`src/rtl/rd_reg_pkg.sv`:
```
// Shared definitions for the register read path and its write-side partner:
// FSM state encoding, wait-state limits and the select-priority helper.
package rd_reg_pkg;

  // Largest supported number of wait-state cycles and the counter width.
  localparam int HOLD_MAX = 7;
  localparam int CNT_W    = 3;

  typedef enum logic [2:0] {
    ST_IDLE,
    ST_CAPTURE,
    ST_WAIT,
    ST_ACK,
    ST_RELEASE
  } rd_state_e;

  // Register selects as captured at read start.
  typedef struct packed {
    logic cs1;
    logic cs2;
    logic cs3;
  } sel_t;

  typedef enum logic [1:0] {
    SRC_REG1,
    SRC_REG2,
    SRC_REG3,
    SRC_NONE
  } src_e;

  // Keep a wait-state request inside the range the counter can express.
  function automatic int clamp_hold(input int hold);
    if (hold < 0)        return 0;
    if (hold > HOLD_MAX) return HOLD_MAX;
    return hold;
  endfunction

  // Fixed priority: Reg1 over Reg2 over Reg3; nothing selected is an error read.
  function automatic src_e pick_src(input sel_t sel);
    if (sel.cs1) return SRC_REG1;
    if (sel.cs2) return SRC_REG2;
    if (sel.cs3) return SRC_REG3;
    return SRC_NONE;
  endfunction

endpackage

```
`src/rtl/rd_reg_if.sv`:
```
// Host-side read bus plus the register contents supplied by the write side.
interface rd_reg_if #(
  parameter int DW = 8
);
  logic          my_rd;
  logic          CS_Reg1;
  logic          CS_Reg2;
  logic          CS_Reg3;
  logic [DW-1:0] Reg1;
  logic [DW-1:0] Reg2;
  logic [DW-1:0] Reg3;
  logic [DW-1:0] Data_out;
  logic          rd_ack;
  logic          rd_err;
  logic          busy;

  // Host / write-side view: drives requests and register contents.
  modport master (
    output my_rd, CS_Reg1, CS_Reg2, CS_Reg3, Reg1, Reg2, Reg3,
    input  Data_out, rd_ack, rd_err, busy
  );

  // Read block view.
  modport slave (
    input  my_rd, CS_Reg1, CS_Reg2, CS_Reg3, Reg1, Reg2, Reg3,
    output Data_out, rd_ack, rd_err, busy
  );
endinterface

```
`src/rtl/rise_det.sv`:
```
// Rising-edge detector for a level request. It only reports a rise after it
// has seen the input low at least once since reset, so a request that is
// already high when reset releases never looks like a fresh edge.
module rise_det (
  input  logic clk,
  input  logic rst,
  input  logic in,
  output logic rise
);

  logic in_q;
  logic armed_q;

  // Track the previous input level and whether a low has been observed.
  // NOTE: state registers use non-blocking (<=) so every flop samples
  // pre-edge values; blocking here would create order-dependent races.
  always_ff @(posedge clk or negedge rst) begin
    if (!rst) begin
      in_q    <= 1'b0;
      armed_q <= 1'b0;
    end else begin
      in_q    <= in;
      armed_q <= armed_q | ~in;
    end
  end

  assign rise = in & ~in_q & armed_q;

endmodule

```
`src/rtl/rd_reg.sv`:
```
// Register read port: detects a read request edge, latches the selects,
// captures the chosen register, optionally inserts wait states, then pulses
// rd_ack (and rd_err for an empty select) and waits for the request to drop.
module rd_reg
  import rd_reg_pkg::*;
#(
  parameter int DW       = 8,
  parameter int HOLD_CYC = 0
) (
  input logic     clk,
  input logic     rst,
  rd_reg_if.slave bus
);

  localparam int HOLD_EFF = clamp_hold(HOLD_CYC);
  // Counter value on the last wait cycle; unused when there are no wait states.
  localparam logic [CNT_W-1:0] HOLD_LAST = CNT_W'((HOLD_EFF == 0) ? 0 : HOLD_EFF - 1);

  rd_state_e        state_q, state_d;
  sel_t             sel_q, sel_d;
  logic [CNT_W-1:0] cnt_q, cnt_d;
  logic             err_arm_q, err_arm_d;
  logic [DW-1:0]    data_q, data_d;
  logic             ack_q, err_q, busy_q;
  logic             rd_rise;

  rise_det u_rise (
    .clk  (clk),
    .rst  (rst),
    .in   (bus.my_rd),
    .rise (rd_rise)
  );

  // FSM state, latched selects, wait counter and error flag.
  always_ff @(posedge clk or negedge rst) begin
    if (!rst) begin
      state_q   <= ST_IDLE;
      sel_q     <= '0;
      cnt_q     <= '0;
      err_arm_q <= 1'b0;
    end else begin
      state_q   <= state_d;
      sel_q     <= sel_d;
      cnt_q     <= cnt_d;
      err_arm_q <= err_arm_d;
    end
  end

  // Next-state logic and capture-data selection.
  always_comb begin
    // NOTE: every signal assigned here gets a hold default first, so no path
    // through the case leaves one unassigned and no latch is inferred.
    state_d   = state_q;
    sel_d     = sel_q;
    cnt_d     = cnt_q;
    err_arm_d = err_arm_q;
    data_d    = data_q;

    case (state_q)
      ST_IDLE: begin
        if (rd_rise) begin
          state_d = ST_CAPTURE;
          sel_d   = '{cs1: bus.CS_Reg1, cs2: bus.CS_Reg2, cs3: bus.CS_Reg3};
        end
      end

      ST_CAPTURE: begin
        err_arm_d = 1'b0;
        case (pick_src(sel_q))
          SRC_REG1: data_d = bus.Reg1;
          SRC_REG2: data_d = bus.Reg2;
          SRC_REG3: data_d = bus.Reg3;
          default: begin
            data_d    = '0;
            err_arm_d = 1'b1;
          end
        endcase
        cnt_d   = '0;
        state_d = (HOLD_EFF > 0) ? ST_WAIT : ST_ACK;
      end

      ST_WAIT: begin
        if (cnt_q == HOLD_LAST) state_d = ST_ACK;
        else                    cnt_d   = cnt_q + 1'b1;
      end

      ST_ACK: state_d = ST_RELEASE;

      ST_RELEASE: begin
        if (!bus.my_rd) state_d = ST_IDLE;
      end

      default: state_d = ST_IDLE;
    endcase
  end

  // Registered outputs: read data, one-cycle ack/error pulses and busy.
  always_ff @(posedge clk or negedge rst) begin
    if (!rst) begin
      data_q <= '0;
      ack_q  <= 1'b0;
      err_q  <= 1'b0;
      busy_q <= 1'b0;
    end else begin
      data_q <= data_d;
      ack_q  <= (state_q == ST_ACK);
      err_q  <= (state_q == ST_ACK) && err_arm_q;
      busy_q <= (state_d != ST_IDLE);
    end
  end

  assign bus.Data_out = data_q;
  assign bus.rd_ack   = ack_q;
  assign bus.rd_err   = err_q;
  assign bus.busy     = busy_q;

endmodule

```
`src/flat_wrapper.sv`:
```
// flat-port wrapper written by rule: the top's interface ports become plain ports
module rd_reg_flat import rd_reg_pkg::*;
#(
  parameter int DW       = 8,
  parameter int HOLD_CYC = 0
)
  (clk, rst, bus_my_rd, bus_CS_Reg1, bus_CS_Reg2, bus_CS_Reg3, bus_Reg1, bus_Reg2, bus_Reg3, bus_Data_out, bus_rd_ack, bus_rd_err, bus_busy);
  rd_reg_if #(.DW(DW)) bus_i ();
  input logic clk;
  input logic rst;
  input wire logic [$bits(bus_i.my_rd)-1:0] bus_my_rd;
  input wire logic [$bits(bus_i.CS_Reg1)-1:0] bus_CS_Reg1;
  input wire logic [$bits(bus_i.CS_Reg2)-1:0] bus_CS_Reg2;
  input wire logic [$bits(bus_i.CS_Reg3)-1:0] bus_CS_Reg3;
  input wire logic [$bits(bus_i.Reg1)-1:0] bus_Reg1;
  input wire logic [$bits(bus_i.Reg2)-1:0] bus_Reg2;
  input wire logic [$bits(bus_i.Reg3)-1:0] bus_Reg3;
  output wire logic [$bits(bus_i.Data_out)-1:0] bus_Data_out;
  output wire logic [$bits(bus_i.rd_ack)-1:0] bus_rd_ack;
  output wire logic [$bits(bus_i.rd_err)-1:0] bus_rd_err;
  output wire logic [$bits(bus_i.busy)-1:0] bus_busy;
  assign bus_i.my_rd = bus_my_rd;
  assign bus_i.CS_Reg1 = bus_CS_Reg1;
  assign bus_i.CS_Reg2 = bus_CS_Reg2;
  assign bus_i.CS_Reg3 = bus_CS_Reg3;
  assign bus_i.Reg1 = bus_Reg1;
  assign bus_i.Reg2 = bus_Reg2;
  assign bus_i.Reg3 = bus_Reg3;
  assign bus_Data_out = bus_i.Data_out;
  assign bus_rd_ack = bus_i.rd_ack;
  assign bus_rd_err = bus_i.rd_err;
  assign bus_busy = bus_i.busy;
  rd_reg #(.DW(DW), .HOLD_CYC(HOLD_CYC)) u_core (.clk(clk), .rst(rst), .bus(bus_i));
endmodule
```
`config.mk`:
```
export PLATFORM = asap7
export DESIGN_NAME = rd_reg_flat
export DESIGN_NICKNAME = d
export VERILOG_FILES = /design/src/rtl/rd_reg_pkg.sv /design/src/rtl/rd_reg_if.sv /design/src/rtl/rise_det.sv /design/src/rtl/rd_reg.sv /design/src/flat_wrapper.sv
export SDC_FILE = /design/constraint.sdc
export NUM_CORES = 1
export LEC_CHECK = 0
export BUFFER_PORTS_ARGS = -buffer_cell BUFx2_ASAP7_75t_R
export CORE_MARGIN = 2
export CORE_UTILIZATION = 35
export CORNER = TC
export CTS_CLUSTER_DIAMETER = 40
export CTS_CLUSTER_SIZE = 8
export DETAILED_ROUTE_END_ITERATION = 10
export PLACE_DENSITY = 0.72
export SYNTH_ARGS = -nofsm -noshare
export SYNTH_HDL_FRONTEND = slang
export SYNTH_SLANG_ARGS = --single-unit
```
`constraint.sdc`:
```
# times in ps, capacitances in fF
create_clock -name clk -period 210 [get_ports clk]
set_clock_uncertainty 10 [all_clocks]
set_input_delay 0 -clock clk [delete_from_list [all_inputs] [get_ports clk]]
set_output_delay 0 -clock clk [all_outputs]
set_load 5 [all_outputs]
```
==> results of run 1 <==
==> registers in the layout, indices dropped and copies added, names as in the netlist <==
signal / count
u_core.state_q: 3
u_core.bus.rd_ack: 1
u_core.cnt_q: 3
u_core.u_rise.armed_q: 1
u_core.bus.rd_err: 1
u_core.sel_q: 3
u_core.bus.Data_out: 8
u_core.bus.busy: 1
u_core.err_arm_q: 1
u_core.u_rise.in_q: 1
==> worst min-delay path, stage by stage <==
cell and delay [ps]:
BUFx2_ASAP7_75t_R 15, BUFx2_ASAP7_75t_R 18, AO222x2_ASAP7_75t_R 27, OA21x2_ASAP7_75t_R 23
==> power breakdown <==
part	switching [mW]	internal, mW
combinational	0.248	0.274
sequential	0.0341	0.190
clock	0.0374	0.0195
==> metal layers <==
layer / share of wire, % / wire length [um] / vias up
M7: 0 / 0 / -
M6: 0 / 0 / 0
M5: 12 / 57 / 0
M4: 5.9 / 29 / 43
M3: 53 / 259 / 87
M2: 29 / 145 / 852
M1: - / - / 648
==> cell usage in the layout, fill, tap and decap left out, drive strengths merged, types with 2 or more instances in the layout <==
cell type    n
BUF        118
INV         24
DFFASRHQN   23
TIEHI       23
NAND2       12
OA21        10
AO21         9
AO222        8
OR3          6
AND3         5
NOR2         5
AND4         3
AO22         2
==> layout make-up <==
class                   count  area share (%)
clock buffers               4            1.01
inverters                  24            4.14
multi-input cells          65            25.1
flip-flops and latches     23            30.2
well taps                  50            5.05
tie cells                  23            3.49
repair buffers            114            31.0
==> worst paths after layout <==
path	end	slack [ps]	cells after the start
setup / recovery	u_core.bus.Data_out[7]	-14	6
max in group asynchronous	u_core.bus.rd_err	148	5
setup reg to reg	u_core.bus.Data_out[7]	-14	6
min in group asynchronous	u_core.cnt_q[1]	12	5
hold reg to reg	u_core.u_rise.armed_q	44	1
hold / removal	u_core.bus.Data_out[6]	3	4
==> what timing repair did <==
item	4_1_cts	5_1_grt
setup buffers	2	3
pin swaps	6	6
hold buffers	50	3
endpoints found under the setup margin	18	18
gates cloned	0	1
gates resized for setup	8	4
hold endpoints to repair	37	3
==> metrics by stage <==
step | TNS (ps) | hold slack, ps
floorplan | -12.3 | -31.2
global placement | -39.9 | 0.962
detailed placement | -43.1 | 1.14
CTS | -99.9 | 0.198
global route | -174 | 0.133
finish | -110 | 2.58
==> cells by family after synthesis <==
kind of cell	share of synthesized area, %
AND/OR/NAND/NOR	17.6
AO/OA/AOI/OAI	20.3
XOR/XNOR	0.902
other	0.246
buffers and inverters	11.9
flip-flops	49.1
==> metrics.md, run 1 <==
| Metric | Value |
|---|---|
| DP Area | 23.6 um2 |
| CTS Root Cell | BUFx2_ASAP7_75t_R |
| M3 Track Usage GR | 11.1% |
| Fraction of the yosys area taken by sequential cells | 49.1% |
| Yosys warning count | 1 |
| Final worst-path setup slack | -14.0 ps |
| M2 track demand over resource | 8.04% |
| Share of Yosys cell area claimed by the top area cell type | 49.1% |
| Worst Hold Launch | bus_Reg3[6] |
| TritonCTS clock tree | built |
| Wire length of the first global-routing pass | 766 um |
| Hold violation count in the final report | 0 |
| Clock sink total | 23 |
| Critical path type | reg -> reg |
| Sort of element at the start of the critical path | flop |
| Multi-input logic area | 7.25 um2 |
| # port buffers | 40 |
| Type of the tightest min-delay check | in -> reg |
| Remaining Overflow, GRT | 0 |
| Overall routing resource usage | 4.83% |
| Layout filler cell count | 250 |
| Max-slew violation count | 0 |
| Share of synthesized flip-flops with an asynchronous set or reset | 100% |
| Drt first pass iters | 3 |
| Crit share post-route | 107% |
| Max Clock Freq | 4460 MHz |
| Dpl hpwl | 319 um |
| Max VDD drop | 0.00715 V |
| Family of cells with the greatest summed delay on the critical path | flip-flops |
| Most heavily used metal layer in global routing | M3 |
| Mapped Avg Cell Area | 0.149 um2 |
| Maximum number of pins on one net before global-route repair | 24 |
| Number of global-route vias before repair | 1650 |
| Max-capacitance violation count | 0 |
| DRC violation total after the first TritonRoute iteration | 35 |
| Worst-path clk slew | 39 ps |
| Crit-path most repeated cell | BUFx3_ASAP7_75t_R |
| Number of design rule violations left after detail routing | 0 |
| Maximum level of the CTS H-tree | 1 |
| Worst setup slack after placement | -7.64 ps |
| Area taken by flip-flops and latches | 8.72 um2 |
| Count of final setup violators | 12 |
| Dominant register cell in the synthesized netlist | DFFASRHQNx1_ASAP7_75t_R |
| Routed WL per cell | 1.62 um |
| Worst setup path startpoint | u_core.state_q[2] |
| Violations in the final reports | setup timing |
| Post-route cell area | 28.9 um2 |
| CP Data Arrival Time | 250 ps |
| IO Count | 41 |
| Min cycle time layout | 224 ps |
| Unrepaired setup endpoints after global routing | true |
| Nets@finish | 284 |
| Final core occ | 60.4% |
| Chip height | 11.1 um |
| DRT Wirelength | 492 um |
| Leakage power | 21.0 nW |
| CP cell instances | BUFx3 > INVx3 > OR3x1 > BUFx3 > NAND2x2 > OA21x2 |
| Worst path required time | 236 ps |
| Cells after synthesis | 119 |
| Final weighted congestion in routability-driven placement | 0.505 |
| Cell Count, Final, Fillers Out | 303 |
| Power Density | 27900 nW/um2 |
| Routed Antenna Nets | 0 |
| Share of post-route cells with drive strength above 1 | 58.9% |
| Post-synth cell types | 24 |
| Cell Count Post-Placement | 240 |
| Max-slew headroom | 68.5% |
| Maximum fanout along the worst path | 8 |
| Slew of the pin with the lowest slew margin | 101 ps |
| Die extent in x | 11.1 um |
| Number of diodes added for antenna fixing | 0 |
| Worst path max stage delay | 66 ps |
| Crit path buf inv count | 3 |
| Run status | complete, but fails checks |
| Die ar. | 124 um2 |
| Synthesized cell area | 17.8 um2 |
| Vias | 1630 |
| Kind of end point of the critical path | flop |
| Skew-Pair Late Insertion Delay | 49 ps |
| Row count | 25 |
| Number of synthesized register bits | 23 |
| Maximum root-to-sink buffer count | 2 |
| Floorplan Core Area | 47.7 um2 |
| Dominant cell type by area after synthesis | DFFASRHQNx1_ASAP7_75t_R |
| Initial standard-cell utilization of the core | 37.2% |
| Worst-path cell with the longest stage delay | DFFASRHQNx1_ASAP7_75t_R |
| Top post-synthesis cells by area | DFFASRHQNx1_ASAP7_75t_R 49%, AO222x2_ASAP7_75t_R 7.9%, OA21x2_ASAP7_75t_R 5.7% |
| Avg Vias per Cell | 5.38 |
| GR Util M4 | 1.04% |
| Total clock buffers created by CTS | 3 |
| Leading cell type by number of instances after synthesis | DFFASRHQNx1_ASAP7_75t_R |
| Cell types with the highest counts after synthesis | 23 x DFFASRHQNx1_ASAP7_75t_R, 20 x INVx1_ASAP7_75t_R, 11 x NAND2x1_ASAP7_75t_R, 10 x OA21x2_ASAP7_75t_R, 8 x AO222x2_ASAP7_75t_R |
| Layout overhead on the synthesized area | 62.3% |
| Final Power | 0.804 mW |
| R2R Path Start | u_core.state_q[2] |
No activity file was read; power rests on OpenSTA's default activity.
==> inputs of run 2 (changes only) <==
--- a/config.mk
+++ b/config.mk
@@ -7,12 +7,12 @@
 export LEC_CHECK = 0
 export BUFFER_PORTS_ARGS = -buffer_cell BUFx2_ASAP7_75t_R
 export CORE_MARGIN = 2
-export CORE_UTILIZATION = 35
+export CORE_UTILIZATION = 47
 export CORNER = TC
 export CTS_CLUSTER_DIAMETER = 40
 export CTS_CLUSTER_SIZE = 8
 export DETAILED_ROUTE_END_ITERATION = 10
-export PLACE_DENSITY = 0.72
+export PLACE_DENSITY = 0.88
 export SYNTH_ARGS = -nofsm -noshare
 export SYNTH_HDL_FRONTEND = slang
 export SYNTH_SLANG_ARGS = --single-unit
==> run 2 against run 1 <==
  * The run still ends with setup timing unresolved
  * Global-route usage is 2.1 points higher
  * Non-clock buffer count rose by 5
  * Power grew 4.5%
  * Sequential share of layout area is 0.24 points lower
  * Largest power group unchanged
==> metrics.md, run 2 (synthesis gave the netlist of run 1 again) <==
| Metric | Value |
|---|---|
| Layout filler cell count | 147 |
| Maximum level of the CTS H-tree | 1 |
| Most frequent cells in the layout | 101 x BUFx2_ASAP7_75t_R, 23 x DFFASRHQNx1_ASAP7_75t_R, 23 x TIEHIx1_ASAP7_75t_R |
| Wire length of the first global-routing pass | 877 um |
| Part of the total power dissipated in sequential elements | 26.9% |
| Routed WL per cell | 1.95 um |
| Skew-Pair Late Insertion Delay | 51 ps |
| Maximum fanout along the worst path | 16 |
| Avg Vias per Cell | 6.13 |
| Sort of element at the start of the critical path | flop |
| Type of the tightest min-delay check | in -> reg |
| Number of diodes added for antenna fixing | 0 |
| CP Data Arrival Time | 255 ps |
| Layout overhead on the synthesized area | 63.7% |
| Worst path required time | 237 ps |
| # port buffers | 40 |
| Max-capacitance violation count | 0 |
| Floorplan Core Area | 35.9 um2 |
| Critical path type | reg -> reg |
| Number of design rule violations left after detail routing | 0 |
| Clock sink total | 23 |
| Overall routing resource usage | 6.95% |
| Switching fraction of total power | 40.5% |
| Depth of the worst register-to-register path | 6 |
| Drt first pass iters | 4 |
| Max-slew headroom | 67.8% |
| Worst hold path depth | 4 |
| Die ar. | 103 um2 |
| Max VDD drop | 0.00891 V |
| Row count | 22 |
| Leakage power | 21.7 nW |
| Initial standard-cell utilization of the core | 49.5% |
| Worst hold slack across all endpoints | 0.732 ps |
| Maximum root-to-sink buffer count | 2 |
| Unrepaired setup endpoints after global routing | true |
| Vias | 1852 |
| Crit share post-route | 108% |
| CTS Root Cell | BUFx2_ASAP7_75t_R |
| Final weighted congestion in routability-driven placement | 0.508 |
| Part of the power in the clock network | 9.1% |
| DRT Wirelength | 590 um |
| Kind of end point of the critical path | flop |
| Number of global-route vias before repair | 1814 |
| Hold violation count in the final report | 0 |
| Internal Pwr Total | 0.500 mW |
| Most common cell after layout, fill and taps aside | BUFx2_ASAP7_75t_R |
| Remaining Overflow, GRT | 0 |
| Dpl hpwl | 333 um |
| Max Clock Freq | 4400 MHz |
| Min cycle time layout | 227 ps |
| Total clock buffers created by CTS | 3 |
| Share of post-route cells with drive strength above 1 | 59.7% |
| Number of flip-flops under the largest register name | 8 |
| Worst-path clk slew | 42 ps |
| Nets@finish | 289 |
| Slew of the pin with the lowest slew margin | 103 ps |
| Power Density | 28900 nW/um2 |
| Chip height | 10.1 um |
| Run status | complete, but fails checks |
| Violations in the final reports | setup timing |
| DRC violation total after the first TritonRoute iteration | 22 |
| Count of final setup violators | 17 |
| Max-slew violation count | 0 |
| Die extent in x | 10.1 um |
| Routed Antenna Nets | 0 |
| Cell Count, Final, Fillers Out | 302 |
| TritonCTS clock tree | built |
| Part of the power in combinational logic | 64.0% |
| IO Count | 41 |
| Sw power | 0.340 mW |
| Maximum number of pins on one net before global-route repair | 24 |
| Final worst-path setup slack | -17.4 ps |
| Cell Count Post-Placement | 233 |
[run 2: changes by cell type in the layout (fill, tap and decap cells not counted)]
cell	delta
AND5x2_ASAP7_75t_R	-1
NAND2x1_ASAP7_75t_R	-1
BUFx10_ASAP7_75t_R	+1
BUFx2_ASAP7_75t_R	+4
BUFx6f_ASAP7_75t_R	+1
NAND2x2_ASAP7_75t_R	+1
BUFx4f_ASAP7_75t_R	-1
AND5x1_ASAP7_75t_R	+1
[run 2: final timing paths]
| path | startpoint | endpoint | slack [ps] |
|---|---|---|---|
| min in group asynchronous | rst | u_core.bus.Data_out[4] | 7 |
| setup reg to reg | u_core.state_q[1] | u_core.bus.Data_out[1] | -17 |
| hold / removal | bus_Reg1[7] | u_core.bus.Data_out[7] | 0.7 |
| setup / recovery | u_core.state_q[1] | u_core.bus.Data_out[1] | -17 |
| max in group asynchronous | rst | u_core.state_q[0] | 151 |
| hold reg to reg | u_core.u_rise.armed_q | u_core.u_rise.armed_q | 46 |
[run 2: power by group through the flow]
stage	Clock [mW]	Sequential, mW	Combinational (mW)
2_1_floorplan	0	0.227	0.367
3_3_place_gp	0	0.230	0.444
3_5_place_dp	0	0.232	0.452
4_1_cts	0.0755	0.224	0.495
5_1_grt	0.0790	0.228	0.551
6_report	0.0768	0.226	0.538
[run 2: critical path: stages, from the launching register on]
cell	delay, ps
DFFASRHQNx1_ASAP7_75t_R	67
BUFx3_ASAP7_75t_R	26
INVx5_ASAP7_75t_R	8
OR3x1_ASAP7_75t_R	32
BUFx6f_ASAP7_75t_R	28
NAND2x1_ASAP7_75t_R	17
OA21x2_ASAP7_75t_R	24
[run 2: what timing repair did]
item,in CTS,in global routing
pin swaps,4,3
hold buffers,57,1
setup buffers,3,4
hold endpoints to repair,37,1
resized for setup,4,4
endpoints found under the setup margin,17,15
[run 2: final cells by class]
class	instances	area, um2	area share, %
repair buffers	119	9.33	32.1
flip-flops and latches	23	8.72	30.0
multi-input cells	65	7.13	24.5
well taps	44	1.28	4.41
inverters	24	1.20	4.11
tie cells	23	1.01	3.46
clock buffers	4	0.423	1.45
[run 2: layer usage]
layer,global-route usage (%),vias up,wire length (um)
M1,-,658,-
M2,10.8,953,144
M3,15.7,186,307
M4,1.85,55,55
M5,5.47,0,83
M6,0,0,0
M7,0,-,0
[run 2: through the flow]
step | power, mW | utilization, % | cell area (um2) | setup TNS (ps) | setup WS (ps)
after floorplan | 0.594 | - | 18.8 | -12.3 | -11.2
after global placement | 0.675 | 65.3 | 23.4 | -32.3 | -7.92
after detailed placement | 0.684 | 65.3 | 23.4 | -91.9 | -13.9
after CTS | 0.794 | 79.4 | 28.5 | -120 | -13.9
after global routing | 0.858 | 81.0 | 29.1 | -228 | -20.4
final | 0.841 | 81.0 | 29.1 | -172 | -17.4
==> inputs of run 3 (changes only) <==
--- a/config.mk
+++ b/config.mk
@@ -7,12 +7,12 @@
 export LEC_CHECK = 0
 export BUFFER_PORTS_ARGS = -buffer_cell BUFx2_ASAP7_75t_R
 export CORE_MARGIN = 2
-export CORE_UTILIZATION = 47
+export CORE_UTILIZATION = 56
 export CORNER = TC
 export CTS_CLUSTER_DIAMETER = 40
 export CTS_CLUSTER_SIZE = 8
 export DETAILED_ROUTE_END_ITERATION = 10
-export PLACE_DENSITY = 0.88
+export PLACE_DENSITY = 0.95
 export SYNTH_ARGS = -nofsm -noshare
 export SYNTH_HDL_FRONTEND = slang
 export SYNTH_SLANG_ARGS = --single-unit
==> constraint.sdc (replaced) <==
# times in ps, capacitances in fF
create_clock -name clk -period 286 [get_ports clk]
set_clock_uncertainty 10 [all_clocks]
set_input_delay 0 -clock clk [delete_from_list [all_inputs] [get_ports clk]]
set_output_delay 0 -clock clk [all_outputs]
set_load 5 [all_outputs]
==> run 3 against run 2 <==
  * The flow now finishes without violations
  * Worst setup slack better by 38 ps
  * Global-route usage down 0.81 points
  * Utilization up 4.3 points
  * Worst hold slack better by 0.63 ps
  * Die area down 9.9%
  * Wire length down 16%
  * Design area down 12%
  * Highest routed layer unchanged
  * Flip-flop and latch count unchanged
  * Final cell count down 12%
==> metrics.md, run 3 (synthesis gave the netlist of run 1 again) <==
| Metric | Value |
|---|---|
| Routed WL per cell | 1.86 um |
| CTS Root Cell | BUFx2_ASAP7_75t_R |
| Number of flip-flops under the largest register name | 8 |
| Number of design rule violations left after detail routing | 0 |
| Most common cell after layout, fill and taps aside | BUFx2_ASAP7_75t_R |
| Maximum number of pins on one net before global-route repair | 24 |
| Routed Antenna Nets | 0 |
| Nets@finish | 257 |
| Slew of the pin with the lowest slew margin | 102 ps |
| Most frequent cells in the layout | 88 x BUFx2_ASAP7_75t_R, 23 x DFFASRHQNx1_ASAP7_75t_R, 23 x TIEHIx1_ASAP7_75t_R |
| Count of final setup violators | 0 |
| # port buffers | 40 |
| Max-capacitance violation count | 0 |
| Initial standard-cell utilization of the core | 59.2% |
| Share of post-route cells with drive strength above 1 | 52.2% |
| R2R Path End | u_core.sel_q[2] |
| Summed negative setup slack over all endpoints | 0 ps |
| Number of global-route vias before repair | 1551 |
| Part of the total power dissipated in sequential elements | 32.3% |
| Worst hold slack across all endpoints | 1.36 ps |
| TritonCTS clock tree | built |
| Final Power | 0.544 mW |
| DRT Wirelength | 495 um |
| Part of the power in the clock network | 7.9% |
| Total clock buffers created by CTS | 3 |
| Floorplan Core Area | 30.0 um2 |
| Maximum level of the CTS H-tree | 1 |
| Final weighted congestion in routability-driven placement | 0.504 |
| Reg2Reg Setup Slack | 20 ps |
| Number of gates resized after CTS | 0 |
| Layout overhead on the synthesized area | 44.1% |
| Max VDD drop | 0.0151 V |
| R2R Path Start | u_core.state_q[2] |
| Worst path required time | 311 ps |
| Die extent in x | 9.63 um |
| Skew-Pair Late Insertion Delay | 49 ps |
| Unrepaired setup endpoints after global routing | false |
| Kind of end point of the critical path | flop |
| Overall routing resource usage | 6.14% |
| Maximum root-to-sink buffer count | 2 |
| Row count | 20 |
| Max-slew headroom | 68.1% |
| Max-slew violation count | 0 |
| Number of diodes added for antenna fixing | 0 |
| Critical path type | reg -> reg |
| CP Data Arrival Time | 291 ps |
| IO Count | 41 |
| Power Density | 21200 nW/um2 |
| Leakage power | 17.1 nW |
| Min cycle time layout | 266 ps |
| Routed length on M4 | 43 um |
| Part of the power in combinational logic | 59.8% |
| Remaining Overflow, GRT | 0 |
| Maximum fanout along the worst path | 10 |
| Die ar. | 92.8 um2 |
| Crit share post-route | 92.9% |
| Sw power | 0.227 mW |
| Layout filler cell count | 110 |
| Type of the tightest min-delay check | in -> reg |
| Vias | 1603 |
| M2 Wirelength | 126 um |
| Switching fraction of total power | 41.7% |
| Cell Count Post-Placement | 218 |
| Dpl hpwl | 321 um |
| Clock sink total | 23 |
| Internal Pwr Total | 0.317 mW |
| # hold bufs at CTS | 36 |
| DRC violation total after the first TritonRoute iteration | 29 |
| Depth of the worst register-to-register path | 4 |
| Drt first pass iters | 2 |
| Run status | complete, no violations |
| Worst-path clk slew | 40 ps |
| Wire length of the first global-routing pass | 720 um |
| Post-CTS repair timing setup buffer count | 0 |
| Sort of element at the start of the critical path | flop |
| Chip height | 9.63 um |
| Detailed-routed wire length on M3 | 268 um |
| Cell Count, Final, Fillers Out | 266 |
| Crit path capture | u_core.sel_q[2] |
| Avg Vias per Cell | 6.03 |
| Worst setup path startpoint | u_core.state_q[2] |
| Hold violation count in the final report | 0 |
| Max Clock Freq | 3770 MHz |
[run 3: cell types whose count changed in the layout (fill, tap and decap cells not counted), moves of 2 or more]
cell	before	now
BUFx2_ASAP7_75t_R	101	88
BUFx3_ASAP7_75t_R	15	3
BUFx6f_ASAP7_75t_R	6	0
INVx3_ASAP7_75t_R	2	0
[run 3: final cells by class]
cell class	count	area (um2)	share of cell area, %
multi-input combinational	65	6.90	26.9
timing repair buffer	87	6.39	24.9
tap	40	1.17	4.55
sequential	23	8.72	34.0
inverter	24	1.15	4.50
clock buffer	4	0.292	1.14
tie	23	1.01	3.93
[run 3: worst min path at each step]
stage	startpoint	end	slack (ps)	cells after the start
after floorplan	rst	u_core.bus.Data_out[0]	-31	0
after global placement	bus_my_rd	u_core.u_rise.in_q	0.2	1
after detailed placement	bus_my_rd	u_core.u_rise.in_q	0.3	1
after CTS	bus_Reg3[6]	u_core.bus.Data_out[6]	0.4	4
after global routing	bus_Reg1[5]	u_core.bus.Data_out[5]	1	4
final	bus_Reg1[5]	u_core.bus.Data_out[5]	1	4
[run 3: power groups by stage]
stage	Clock (mW)	Sequential (mW)	Combinational, mW
2_1_floorplan	0	0.166	0.267
3_3_place_gp	0	0.177	0.280
3_5_place_dp	0	0.178	0.287
4_1_cts	0.0421	0.174	0.318
5_1_grt	0.0452	0.178	0.338
6_report	0.0429	0.176	0.325
[run 3: critical path: stages (launching register included)]
cell	delay [ps]
DFFASRHQNx1_ASAP7_75t_R	96
AND4x1_ASAP7_75t_R	42
AND3x1_ASAP7_75t_R	51
AO21x2_ASAP7_75t_R	33
BUFx2_ASAP7_75t_R	18
[run 3: routing by layer]
| layer | part of all wire, % | up-vias | GRT usage [%] |
|---|---|---|---|
| M1 | - | 594 | - |
| M2 | 25 | 829 | 10.3 |
| M3 | 54 | 138 | 13.8 |
| M4 | 8.7 | 42 | 1.70 |
| M5 | 11 | 0 | 4.03 |
| M6 | 0 | 0 | 0 |
| M7 | 0 | - | 0 |
[run 3: metrics by stage]
stage	area [um2]	util [%]	worst slack, ps
after global placement	22.1	73.6	47.1
after CTS	25.0	83.3	22.5
after global routing	25.6	85.3	12.3
final	25.6	85.3	20.4
after floorplan	18.7	-	64.3
after detailed placement	22.1	73.6	42.3
